==> config.mk <==
export PLATFORM = asap7
export DESIGN_NAME = alu_pipe
export DESIGN_NICKNAME = d
export VERILOG_FILES = /design/src/rtl/alu_pipe.sv
export SDC_FILE = /design/constraint.sdc
export NUM_CORES = 1
export LEC_CHECK = 0
export BUFFER_PORTS_ARGS = -buffer_cell BUFx2_ASAP7_75t_R
export CORE_MARGIN = 1.5
export CORE_UTILIZATION = 55
export CORNER = WC
export DETAILED_ROUTE_END_ITERATION = 6
export GPL_TIMING_DRIVEN = 0
export PLACE_DENSITY = 0.83
export SYNTH_ARGS = -nofsm -noshare
export SYNTH_HDL_FRONTEND = slang
export SYNTH_SLANG_ARGS = --single-unit
==> constraint.sdc <==
# times in ps, capacitances in fF
create_clock -name i_clk -period 857 [get_ports i_clk]
set_input_delay 0 -clock i_clk [delete_from_list [all_inputs] [get_ports i_clk]]
set_output_delay 0 -clock i_clk [all_outputs]
set_load 2 [all_outputs]
==> src/rtl/alu_pipe.sv <==
// -----------------------------------------------------------------------------
// alu_pipe
// Two-stage pipelined ALU behind a valid/ready handshake. Stage 1 captures the
// operands and opcode. The ALU function and its status flags are computed from
// stage 1 and registered into stage 2, which drives every output. Backpressure
// from downstream stalls stage 2 first, then stage 1, and finally upstream
// through o_ready. Operations are never dropped and never reordered.
//
// Ports
//   i_clk       clock, all state changes on the rising edge
//   i_reset     asynchronous, active-high reset
//   i_valid     upstream presents an operation
//   o_ready     pipeline can accept an operation this cycle
//   i_op_1      operand A (two's complement)
//   i_op_2      operand B, or the unsigned shift amount for shifts
//   i_opcode    operation select
//   o_valid     o_result and the flags hold a valid result
//   i_ready     downstream accepts the result this cycle
//   o_result    ALU result
//   o_zero      result is zero (legal opcodes only)
//   o_negative  result MSB (legal opcodes only)
//   o_carry     ADD carry-out / SUB borrow
//   o_overflow  signed overflow for ADD/SUB
//   o_illegal   opcode is not a supported operation
// -----------------------------------------------------------------------------
module alu_pipe #(
    parameter int NB_DATA   = 8,
    parameter int NB_OPCODE = 6
) (
    input  logic                 i_clk,
    input  logic                 i_reset,
    input  logic                 i_valid,
    output logic                 o_ready,
    input  logic [NB_DATA-1:0]   i_op_1,
    input  logic [NB_DATA-1:0]   i_op_2,
    input  logic [NB_OPCODE-1:0] i_opcode,
    output logic                 o_valid,
    input  logic                 i_ready,
    output logic [NB_DATA-1:0]   o_result,
    output logic                 o_zero,
    output logic                 o_negative,
    output logic                 o_carry,
    output logic                 o_overflow,
    output logic                 o_illegal
);

    localparam logic [NB_OPCODE-1:0] OP_ADD = NB_OPCODE'(6'b100000);
    localparam logic [NB_OPCODE-1:0] OP_SUB = NB_OPCODE'(6'b100010);
    localparam logic [NB_OPCODE-1:0] OP_AND = NB_OPCODE'(6'b100100);
    localparam logic [NB_OPCODE-1:0] OP_OR  = NB_OPCODE'(6'b100101);
    localparam logic [NB_OPCODE-1:0] OP_XOR = NB_OPCODE'(6'b100110);
    localparam logic [NB_OPCODE-1:0] OP_NOR = NB_OPCODE'(6'b100111);
    localparam logic [NB_OPCODE-1:0] OP_SRA = NB_OPCODE'(6'b000011);
    localparam logic [NB_OPCODE-1:0] OP_SRL = NB_OPCODE'(6'b000010);
    localparam logic [NB_OPCODE-1:0] OP_SLL = NB_OPCODE'(6'b000000);

    localparam int MSB = NB_DATA - 1;

    // Stage 1 registers
    logic                 s1Valid_q;
    logic [NB_DATA-1:0]   s1Op1_q;
    logic [NB_DATA-1:0]   s1Op2_q;
    logic [NB_OPCODE-1:0] s1Opcode_q;

    // Stage 2 registers
    logic                 s2Valid_q;
    logic [NB_DATA-1:0]   result_q;
    logic                 zero_q;
    logic                 negative_q;
    logic                 carry_q;
    logic                 overflow_q;
    logic                 illegal_q;

    // Next-state values for stage 2, computed from stage 1
    logic [NB_DATA-1:0]   result_d;
    logic                 zero_d;
    logic                 negative_d;
    logic                 carry_d;
    logic                 overflow_d;
    logic                 illegal_d;
    logic [NB_DATA:0]     sumWide;
    logic [NB_DATA:0]     diffWide;

    logic                 adv2;

    // Stage 2 may move when it is empty or its result is being consumed.
    // Stage 1 may accept when it is empty or about to hand over to stage 2.
    // Neither term looks at i_valid, so o_ready has no path from i_valid.
    assign adv2    = !s2Valid_q || i_ready;
    assign o_ready = !s1Valid_q || adv2;

    // Stage 1 capture. Data registers load only on a real accept, so whatever
    // sits on the operand/opcode lines while nothing is accepted has no effect.
    always_ff @(posedge i_clk or posedge i_reset) begin
        if (i_reset) begin
            s1Valid_q  <= 1'b0;
            s1Op1_q    <= '0;
            s1Op2_q    <= '0;
            s1Opcode_q <= '0;
        end else if (o_ready) begin
            s1Valid_q <= i_valid;
            if (i_valid) begin
                s1Op1_q    <= i_op_1;
                s1Op2_q    <= i_op_2;
                s1Opcode_q <= i_opcode;
            end
        end
    end

    // ALU function and flags. Both ADD and SUB are done one bit wider so that
    // the top bit gives the carry-out (ADD) or the borrow (SUB) directly.
    // Shifts use the full operand B as the amount; SV shift semantics already
    // give zero (logical) or sign fill (arithmetic) once the amount reaches
    // NB_DATA.
    always_comb begin
        result_d   = '0;
        carry_d    = 1'b0;
        overflow_d = 1'b0;
        illegal_d  = 1'b0;
        sumWide    = {1'b0, s1Op1_q} + {1'b0, s1Op2_q};
        diffWide   = {1'b0, s1Op1_q} - {1'b0, s1Op2_q};
        case (s1Opcode_q)
            OP_ADD: begin
                result_d   = sumWide[MSB:0];
                carry_d    = sumWide[NB_DATA];
                overflow_d = (s1Op1_q[MSB] == s1Op2_q[MSB]) &&
                             (sumWide[MSB] != s1Op1_q[MSB]);
            end
            OP_SUB: begin
                result_d   = diffWide[MSB:0];
                carry_d    = diffWide[NB_DATA];
                overflow_d = (s1Op1_q[MSB] != s1Op2_q[MSB]) &&
                             (diffWide[MSB] != s1Op1_q[MSB]);
            end
            OP_AND:  result_d = s1Op1_q & s1Op2_q;
            OP_OR:   result_d = s1Op1_q | s1Op2_q;
            OP_XOR:  result_d = s1Op1_q ^ s1Op2_q;
            OP_NOR:  result_d = ~(s1Op1_q | s1Op2_q);
            OP_SRA:  result_d = $signed(s1Op1_q) >>> s1Op2_q;
            OP_SRL:  result_d = s1Op1_q >> s1Op2_q;
            OP_SLL:  result_d = s1Op1_q << s1Op2_q;
            default: illegal_d = 1'b1;
        endcase
        // An illegal opcode reports only o_illegal, never zero/negative.
        zero_d     = !illegal_d && (result_d == '0);
        negative_d = !illegal_d && result_d[MSB];
    end

    // Stage 2 register. It holds still while a result waits for i_ready, and
    // keeps its last data when a bubble passes through.
    always_ff @(posedge i_clk or posedge i_reset) begin
        if (i_reset) begin
            s2Valid_q  <= 1'b0;
            result_q   <= '0;
            zero_q     <= 1'b0;
            negative_q <= 1'b0;
            carry_q    <= 1'b0;
            overflow_q <= 1'b0;
            illegal_q  <= 1'b0;
        end else if (adv2) begin
            s2Valid_q <= s1Valid_q;
            if (s1Valid_q) begin
                result_q   <= result_d;
                zero_q     <= zero_d;
                negative_q <= negative_d;
                carry_q    <= carry_d;
                overflow_q <= overflow_d;
                illegal_q  <= illegal_d;
            end
        end
    end

    assign o_valid    = s2Valid_q;
    assign o_result   = result_q;
    assign o_zero     = zero_q;
    assign o_negative = negative_q;
    assign o_carry    = carry_q;
    assign o_overflow = overflow_q;
    assign o_illegal  = illegal_q;

endmodule

==> impl_results.md, run 1 <==
- Routability cong.: between 0.6 and 0.7
- Worst hold slack: between 10 and 15 ps
- Pin count of the biggest net entering global routing: 22
- Starting Density: 0.569
- Share of the clock period used by the worst path: 0.969
- Crit path cell chain: BUFx3 > INVx1 > AND2x2 > FAx1 > MAJx2 > MAJx2 > MAJx2 > MAJx2 > FAx1 > NOR2x1 > AO21x1 > AO32x1 > AOI211x1 > AND5x1 > AO32x1 > BUFx3
- Psw: 65.5 uW
- Num Clock Sinks: 36
- Slowest stage delay, CP: around 95 ps
- Vias in the first global route: 4,455
- Status: finished, final reports clean
- Layout cell share with drive strength beyond 1: 0.488
- Unique masters post-synth: 40
- Cell taking the most area after synthesis: DFFASRHQNx1
- CTS buffer count: 5
- Endpoints failing hold: 0
- Fill cell count: between 400 and 500
- Xor-xnor portion of the synthesized cell area: 0.0399
- Pre-CTS setup slack: -11.6 ps
- Ys flop type: DFFASRHQNx1
- Synth Warn #: 1
- Area after DPL: ~60 sq um
- Finished Cell Area: around 65 sq um
- Core area: 91.9 sq um
- Worst hold path class: primary input to flip-flop
- Detailed-router iteration count before antenna repair: 4
- Combinational share of power: 0.583
- Area grow syn2layout: 24.7%
- Clock latency at the later pin of the worst-skew pair: approximately 81 ps
- Worst VDD drop: approximately 1 mV
- Remaining antenna violation count: 0
- # setup viols final: 0
- Maximum clock frequency: roughly 1200 MHz
- Non-Filler Instances: about 660
- Simple-gate share of the synthesized area: 0.226
- Die area: 163 sq um
- Worst setup EP type: flip-flop
- Power Dens Cells: ~2500 nW/um^2
- Worst-Margin Slew: between 150 and 200 ps
- Yosys reg bits: 36
- Row cnt: 35
- All-layer global routing usage: 0.0973
- Crit-path max FO: 10
- Wirelength per Cell: 2.01 um
- Die height: 12.7 um
- Via Count: between 4,000 and 5,000
- GR Overflow Total: 0
- Iteration-0 DRC Markers: ~150
- RSZ-0062 raised after global routing: false
- Post-synth top area share: 0.261
- Util after Layout: 0.710
- Setup WS post-layout: between 20 and 30 ps
- # Max-Cap Violations: 0
- Sequential fraction of design power: 0.288
- DRC viols: 0
- Sw frac: 0.409
- Detailed placement HPWL: around 970 um
- Via-to-Cell Ratio: around 7.3
- Post-Syn Area: about 52 sq um
- Mapped Cells: roughly 430
- Die width: 12.7 um
- Leak pwr: between 0.6 and 0.7 uW
- Setup crit start kind: flip-flop
- Critical Path Slowest Stage Cell: DFFASRHQNx1
- Compound-Gate Fraction of Synth Area: 0.316
- Crit path time final: 831 ps
- N_diodes: 0
- Bufs and invs on worst path: 3
- Post-Route WL: between 1000 and 1500 um
- Buffer depth of the longest clock path: 2
- CTS tree: built
- Clock skew: between 7 and 8 ps
- Largest family of logic cells by synthesized area: compound AO/OA/AOI/OAI gates
- WP data required: 911 ps
- Crit path kind: flip-flop to flip-flop
- Cell Int Power: 93.8 uW
- Clock root cell: BUFx2
- Critical path's top delay family: adder cells
- Clock share of power: 0.129
- Port bufs: 39
- FFs w/ async S/R, synth: 1.00
- CP arrival: between 800 and 900 ps
- Area share of fa/ha/maj cells after synthesis: 0.0650
- Most used cell, CP: MAJx2
- Reg clk slew, reported paths: 54 ps
- H-tree lvl count: 2
- Placed insts: 572
- First-pass GRT wire length: 2090 um
- Post-synthesis area per instance: ~0.12 sq um
- Final net count: between 600 and 700
- Slew margin rel.: 0.509
- Fin. max-slew vios: 0
- Top Ports: 41
- Top post-synthesis cells by area: DFFASRHQNx1, OA21x2, AO21x1, NAND2x1, BUFx2
- Register area share after synthesis: 0.261
## power by group through the flow
| stage | clock network [uW] | registers [uW] | logic [uW] |
|---|---|---|---|
| 3_5_place_dp | 0 | 47.1 | 84.2 |
| 6_report | 20.7 | 46.0 | 93.2 |
| 4_1_cts | 20.9 | 46.0 | 91.5 |
| 2_1_floorplan | 0 | 46.3 | 71.3 |
| 5_1_grt | 22.2 | 46.5 | 96.8 |
| 3_3_place_gp | 0 | 47.0 | 82.9 |
## timing repair
| action | CTS | global route |
|---|---|---|
| pin swaps | 2 | 0 |
| hold endpoints to repair | 59 | 0 |
| hold buffers | 74 | 0 |
| setup endpoints to repair | 1 | 1 |
| gates resized for setup | 1 | 3 |
| setup buffers | 2 | 0 |
## Yosys cell counts, types with 5 or more instances
cell and number:
OA21x2 45, AO21x1 42, INVx1 41, NAND2x1 40, DFFASRHQNx1 36, BUFx2 28, NOR2x1 16, OR3x1 16
AND2x2 15, MAJx2 15, OA211x2 15, AND3x1 14, AO32x1 10, AND4x1 9, OR2x2 9, XNOR2x2 9
AO221x1 7, FAx1 7, BUFx3 5, OAI21x1 5
## cell type report
cell class	count	area (sq um)	share of cell area
sequential	36	13.6	0.209
buffer	36	2.99	0.0458
multi-input combinational	312	33.8	0.519
timing repair buffer	116	8.65	0.133
tie	36	1.57	0.0242
inverter	42	1.88	0.0288
tap	70	2.04	0.0313
clock inverter	1	0.102	0.00157
clock buffer	7	0.510	0.00783
## layer usage
layer	GRT usage	share of wire	wire [um]	up-vias
M7	0	0	0	-
M6	0	0	0	0
M5	0.0214	0.029	38	0
M4	0.0203	0.13	166	36
M3	0.220	0.53	693	407
M2	0.206	0.32	421	2591
M1	-	-	-	1780
## metrics by stage
stage          power, uW  TNS (ps)
4_1_cts              158         0
3_3_place_gp         130     -8.09
5_1_grt              165         0
6_report             160         0
3_5_place_dp         131     -11.6
2_1_floorplan        118         0
## cell usage in the layout, fill, tap and decap left out, types with 2 or more instances in the layout
cell type    instances
FAx1                 7
MAJx2               15
AOI21x1              3
OAI21x1              5
OR5x1                2
OA22x2               2
AND3x1              14
AO22x1               3
AO32x1              10
BUFx6f               4
NOR2x1              16
TIEHIx1             36
OR3x1               16
OA211x2             15
AO21x1              42
DFFASRHQNx1         36
OAI22x1              3
AND5x1               3
OR4x1                4
NAND2x1             40
AO221x1              7
AOI211x1             4
AO33x2               2
AND2x2              15
OA21x2              45
AND4x1               9
AO31x2               2
BUFx2              149
XNOR2x2              9
BUFx3                5
INVx2                3
OR2x2                9
XOR2x2               4
INVx1               39
## cell families (layout without fill, tap and decap cells)
family | count (synthesis) | after routing
AO/OA/AOI/OAI | 147 | 147
AND/OR/NAND/NOR | 130 | 130
buffers and inverters | 78 | 202
flip-flops | 36 | 36
adder cells (fa/ha/maj) | 22 | 22
XOR/XNOR | 13 | 13
other | 1 | 36
## registers in the layout, summed over array words and instances (netlist names)
| register | cells |
|---|---|
| s1Opcode_q | 6 |
| o_zero | 1 |
| s1Valid_q | 1 |
| o_illegal | 1 |
| o_overflow | 1 |
| o_result | 8 |
| s1Op1_q | 8 |
| o_carry | 1 |
| o_valid | 1 |
| s1Op2_q | 8 |
## final timing paths
path	start	endpoint	slack, ps	cells past startpoint
setup / recovery	s1Op2_q[0]$_DFFE_PP0P_	o_zero$_DFFE_PP0P_	26	16
hold / removal	i_valid	s1Valid_q$_DFFE_PP0P_	12	4
setup reg to reg	s1Op2_q[0]$_DFFE_PP0P_	o_zero$_DFFE_PP0P_	26	16
hold reg to reg	o_overflow$_DFFE_PP0P_	o_overflow$_DFFE_PP0P_	83	1
max in group asynchronous	i_reset	o_zero$_DFFE_PP0P_	772	6
min in group asynchronous	i_reset	s1Op1_q[7]$_DFFE_PP0P_	22	6
## worst register-to-register path: cells and delay by family (launching register included)
| family | cells | stage delay, ps |
|---|---|---|
| simple gates | 3 | 137 |
| fa+ha+maj | 6 | 296 |
| buf+inv | 3 | 118 |
| compound gates | 4 | 158 |
| flops | 1 | 95 |
(Power assumes the default switching activity.)
==> run 2, diff against run 1 <==
--- a/config.mk
+++ b/config.mk
@@ -7,11 +7,11 @@
 export LEC_CHECK = 0
 export BUFFER_PORTS_ARGS = -buffer_cell BUFx2_ASAP7_75t_R
 export CORE_MARGIN = 1.5
-export CORE_UTILIZATION = 55
+export CORE_UTILIZATION = 35
 export CORNER = WC
 export DETAILED_ROUTE_END_ITERATION = 6
 export GPL_TIMING_DRIVEN = 0
-export PLACE_DENSITY = 0.83
+export PLACE_DENSITY = 0.61
 export SYNTH_ARGS = -nofsm -noshare
 export SYNTH_HDL_FRONTEND = slang
 export SYNTH_SLANG_ARGS = --single-unit
==> impl_results.md, run 2 (synthesis gave the netlist of run 1 again) <==
- Detailed placement HPWL: 1070 um
- Util after Layout: 0.453
- Final net count: between 600 and 700
- Slew margin rel.: 0.510
- Routability cong.: a little over 0.6
- CP arrival: just under 900 ps
- Setup crit start kind: flip-flop
- H-tree lvl count: 2
- M3 WL post-DR: around 670 um
- Most common cell after layout, fill and taps aside: BUFx2
- Psw: 65.6 uW
- Worst reg-to-reg setup slack: 28 ps
- Area grow syn2layout: 25.7%
- Worst setup EP type: flip-flop
- Combinational share of power: 0.567
- Fin. max-slew vios: 0
- # setup viols final: 0
- M4 WL: between 100 and 150 um
- Cell Int Power: between 90 and 100 uW
- # Max-Cap Violations: 0
- Reg clk slew, reported paths: around 35 ps
- Wirelength per Cell: just over 2 um
- Detailed-router iteration count before antenna repair: 4
- Pin count of the biggest net entering global routing: 21
- Storage cell area: 13.6 sq um
- Endpoints failing hold: 0
- CTS buffer count: 5
- Iteration-0 DRC Markers: 108
- CTS tree: built
- Buffer depth of the longest clock path: 2
- Placed insts: 590
- Most frequent cells in the layout: BUFx2, OA21x2, AO21x1
- Via-to-Cell Ratio: between 7 and 8
- Via Count: between 4,000 and 5,000
- Crit-path max FO: 10
- Worst-Margin Slew: approximately 160 ps
- Remaining antenna violation count: 0
- Top Ports: between 40 and 50
- DRC viols: 0
- Layout cell share with drive strength beyond 1: 0.486
- Clock latency at the later pin of the worst-skew pair: 84 ps
- Die width: between 15 and 20 um
- All-layer global routing usage: 0.0730
- Worst hold path class: primary input to asynchronous set/reset pin
- Sequential fraction of design power: 0.282
- GR Util M4: 0.0233
- Power Dens Cells: about 2500 nW/um^2
- Worst hold slack: 2.92 ps
- Port bufs: 39
- First-pass GRT wire length: 2160 um
- Vias in the first global route: about 4,300
- WP data required: 912 ps
- WL M2: roughly 530 um
- Clock root cell: BUFx4
- Routing usage on M3: 0.149
- Core area: 145 sq um
- Num Clock Sinks: 36
- GR Overflow Total: 0
- Post-Route WL: between 1000 and 1500 um
- Clock skew: ~5.4 ps
- Maximum clock frequency: ~1200 MHz
- Crit path time final: slightly above 800 ps
- Die height: ~15 um
- Fill cell count: 760
- Status: finished, final reports clean
- Sw frac: 0.401
- Clock share of power: 0.151
- Crit path kind: flip-flop to flip-flop
- Leak pwr: ~0.7 uW
- Worst VDD drop: 0.628 mV
- M2 Track Usage GR: 0.165
- N_diodes: 0
- Share of the clock period used by the worst path: 0.968
- Row cnt: 44
- RSZ-0062 raised after global routing: false
- Starting Density: 0.361
- Die area: around 230 sq um
- Area of the multi-input gates: between 30 and 40 sq um
- Non-Filler Instances: about 670
- Busiest grt layer: M2
## run 2: cell types whose count changed in the layout (fill, tap and decap cells not counted)
| cell | delta |
|---|---|
| BUFx4 | +5 |
| BUFx2 | -7 |
## run 2: power groups by stage
stage	combinational, uW	sequential [uW]	clock, uW
floorplan	71.3	46.3	0
global placement	84.0	47.1	0
detailed placement	85.0	47.1	0
CTS	92.2	46.2	25.1
global route	97.3	46.6	26.6
finish	92.8	46.2	24.8
## run 2: final timing paths
check                                        start                      end  cells after the start
hold / removal                             i_reset   s1Op2_q[6]$_DFFE_PP0P_                      5
hold reg to reg            o_result[1]$_DFFE_PP0P_  o_result[1]$_DFFE_PP0P_                      1
max in group asynchronous                  i_reset      o_valid$_DFFE_PP0P_                      5
setup reg to reg            s1Op2_q[0]$_DFFE_PP0P_       o_zero$_DFFE_PP0P_                     16
setup / recovery            s1Op2_q[0]$_DFFE_PP0P_       o_zero$_DFFE_PP0P_                     16
min in group i_clk                         i_ready      o_valid$_DFFE_PP0P_                      5
## run 2: per-stage QoR
| step | total power, uW | TNS [ps] | instance area, sq um | worst slack (ps) |
|---|---|---|---|---|
| 2_1_floorplan | 118 | 0 | 53.8 | 35.4 |
| 3_3_place_gp | 131 | -17.2 | 59.2 | -17.2 |
| 3_5_place_dp | 132 | -27.8 | 59.5 | -27.8 |
| 4_1_cts | 164 | 0 | 65.7 | 4.33 |
| 5_1_grt | 171 | 0 | 65.7 | 7.98 |
| 6_report | 164 | 0 | 65.7 | 27.5 |
## run 2: layout make-up
cell class / count / share of cell area
inverter: 42 / 0.0286
tap: 88 / 0.0390
sequential: 36 / 0.208
timing repair buffer: 114 / 0.129
multi-input combinational: 312 / 0.514
buffer: 36 / 0.0455
tie: 36 / 0.0240
clock buffer: 7 / 0.00998
clock inverter: 1 / 0.00155
## run 2: worst max-delay path, cell delays in order, from the launching register on
cell	delay, ps
DFFASRHQNx1	90
BUFx3	48
INVx1	47
AND2x2	44
FAx1	34
MAJx2	54
MAJx2	49
MAJx2	46
MAJx2	47
FAx1	65
NOR2x1	28
AO21x1	37
AO32x1	50
AOI211x1	35
AND5x1	65
AO32x1	37
BUFx3	25
## run 2: what timing repair did
action	4_1_cts	5_1_grt
setup buffers	2	0
gates resized for setup	1	4
hold endpoints to repair	39	0
endpoints found under the setup margin	1	1
pin swaps	2	0
hold buffers	72	0
## run 2: metal layers
| layer | up-vias | part of all wire |
|---|---|---|
| M7 | - | 0 |
| M6 | 0 | 0 |
| M5 | 0 | 0.026 |
| M4 | 33 | 0.11 |
| M3 | 316 | 0.48 |
| M2 | 2584 | 0.38 |
| M1 | 1776 | - |
==> run 3, diff against run 2 <==
--- a/config.mk
+++ b/config.mk
@@ -12,6 +12,7 @@
 export DETAILED_ROUTE_END_ITERATION = 6
 export GPL_TIMING_DRIVEN = 0
 export PLACE_DENSITY = 0.61
+export SETUP_SLACK_MARGIN = 50.0
 export SYNTH_ARGS = -nofsm -noshare
 export SYNTH_HDL_FRONTEND = slang
 export SYNTH_SLANG_ARGS = --single-unit
==> impl_results.md, run 3 (synthesis gave the netlist of run 1 again) <==
- Wirelength per Cell: around 2.0 um
- Reg clk slew, reported paths: 35 ps
- Worst reg-to-reg setup slack: slightly above 70 ps
- WP data required: a little over 900 ps
- Worst-Margin Slew: between 150 and 200 ps
- Clock share of power: 0.157
- Pre-CTS setup slack: -1.89 ps
- CP arrival: 838 ps
- Vias in the first global route: 4,329
- Routability cong.: 0.611
- Area of the multi-input gates: approximately 34 sq um
- Worst VDD drop: ~0.70 mV
- Most frequent cells in the layout: BUFx2, OA21x2, AO21x1
- CTS buffer count: 5
- Buffer depth of the longest clock path: 2
- Num Clock Sinks: 36
- Maximum clock frequency: 1270 MHz
- Combinational share of power: 0.570
- Share of the clock period used by the worst path: 0.918
- Clock skew: approximately 6.7 ps
- Post-Route WL: approximately 1400 um
- Die height: 15.2 um
- CTS tree: built
- RSZ-0062 raised after global routing: false
- Endpoints failing hold: 0
- Clock latency at the later pin of the worst-skew pair: ~83 ps
- Power Dens Cells: roughly 2500 nW/um^2
- First-pass GRT wire length: approximately 2200 um
- Most used cell, CP: MAJx2
- Clock root cell: BUFx4
- WL M2: between 500 and 600 um
- Worst hold path class: primary input to asynchronous set/reset pin
- Layout cell share with drive strength beyond 1: 0.500
- Crit-path max FO: 10
- Via Count: between 4,000 and 5,000
- Placed insts: 590
- M4 WL: roughly 150 um
- Setup TNS: 0 ps
- Detailed-router iteration count before antenna repair: 6
- Starting Density: 0.361
- Setup WS post-layout: roughly 71 ps
- All-layer global routing usage: 0.0726
- Worst setup EP type: flip-flop
- Util after Layout: 0.462
- Via-to-Cell Ratio: between 7 and 8
- N_diodes: 0
- Slowest stage delay, CP: about 110 ps
- Die width: between 15 and 20 um
- Core area: 145 sq um
- Status: finished, final reports clean
- Fill cell count: between 700 and 800
- Port bufs: 39
- Top Ports: between 40 and 50
- M3 WL post-DR: approximately 680 um
- Slew margin rel.: 0.503
- Bufs and invs on worst path: 3
- Crit path cell chain: BUFx2 > BUFx2 > MAJx2 > MAJx2 > MAJx2 > MAJx2 > FAx1 > XNOR2x2 > AO33x2 > OR2x2 > AO21x1 > NOR2x1 > AO32x1 > BUFx3
- Die area: about 230 sq um
- Sw frac: 0.389
- DRC viols: 0
- Leak pwr: ~0.72 uW
- Crit path kind: flip-flop to flip-flop
- Crit path time final: around 790 ps
- Final net count: 630
- Most common cell after layout, fill and taps aside: BUFx2
- Design Power: 168 uW
- Non-Filler Instances: a little under 700
- Detailed placement HPWL: approximately 1100 um
- # setup viols final: 0
- Setup crit start kind: flip-flop
- Psw: about 65 uW
- Fin. max-slew vios: 0
- Sequential fraction of design power: 0.273
- Row cnt: 44
- Critical path's top delay family: adder cells
- Storage cell area: roughly 14 sq um
- H-tree lvl count: 2
- Critical Path Slowest Stage Cell: DFFASRHQNx1
- Pin count of the biggest net entering global routing: 21
- GR Overflow Total: 0
- Area grow syn2layout: 28.2%
- Iteration-0 DRC Markers: between 100 and 150
- # Max-Cap Violations: 0
- Remaining antenna violation count: 0
- Cell Int Power: 102 uW
-- run 3: worst paths after layout --
kind	start	to	depth (start not counted)
max	s1Op2_q[2]$_DFFE_PP0P_	o_zero$_DFFE_PP0P_	14
min	i_reset	s1Op1_q[7]$_DFFE_PP0P_	5
max reg2reg	s1Op2_q[2]$_DFFE_PP0P_	o_zero$_DFFE_PP0P_	14
min reg2reg	o_result[1]$_DFFE_PP0P_	o_result[1]$_DFFE_PP0P_	1
max in group asynchronous	i_reset	o_result[1]$_DFFE_PP0P_	5
min in group i_clk	i_ready	o_valid$_DFFE_PP0P_	5
-- run 3: worst min-delay path, cell delays in order --
cell and delay (ps):
BUFx2 23, BUFx2 26, BUFx2 27, INVx2 16, BUFx12f 31
-- run 3: timing repair --
action                     in CTS  in global routing
hold buffers                   72                  0
hold endpoints to repair       39                  0
pin swaps                       2                  5
setup buffers                   3                 13
setup endpoints to repair       2                  1
gates resized for setup         7                  2
-- run 3: layout make-up --
cell class | instances | area share
clock buffer | 7 | 0.0117
tap | 88 | 0.0383
inverter | 42 | 0.0285
buffer | 36 | 0.0466
sequential | 36 | 0.204
tie | 36 | 0.0235
clock inverter | 1 | 0.00109
multi-input combinational | 312 | 0.505
timing repair buffer | 128 | 0.142
-- run 3: metal layers --
metal | vias up | share of wire | track usage
M7 | - | 0 | 0
M6 | 0 | 0 | 0
M3 | 312 | 0.49 | 0.147
M2 | 2693 | 0.37 | 0.169
M5 | 0 | 0.027 | 0.0165
M1 | 1804 | - | -
M4 | 33 | 0.11 | 0.0195
-- run 3: power groups by stage --
stage | Clock, uW | Combinational, uW | Sequential, uW
3_5_place_dp | 0 | 85.1 | 47.2
3_3_place_gp | 0 | 84.1 | 47.1
2_1_floorplan | 0 | 71.3 | 46.3
6_report | 26.5 | 95.9 | 45.9
4_1_cts | 27.2 | 93.3 | 46.0
5_1_grt | 28.4 | 100 | 46.4
-- run 3: metrics by stage --
step | cell area [sq um] | hold slack, ps
finish | 67.0 | 1.27
floorplan | 53.8 | -7.48
CTS | 66.0 | 2.23
global route | 67.0 | 0.834
detailed placement | 59.5 | 24.2
global placement | 59.2 | 23.0
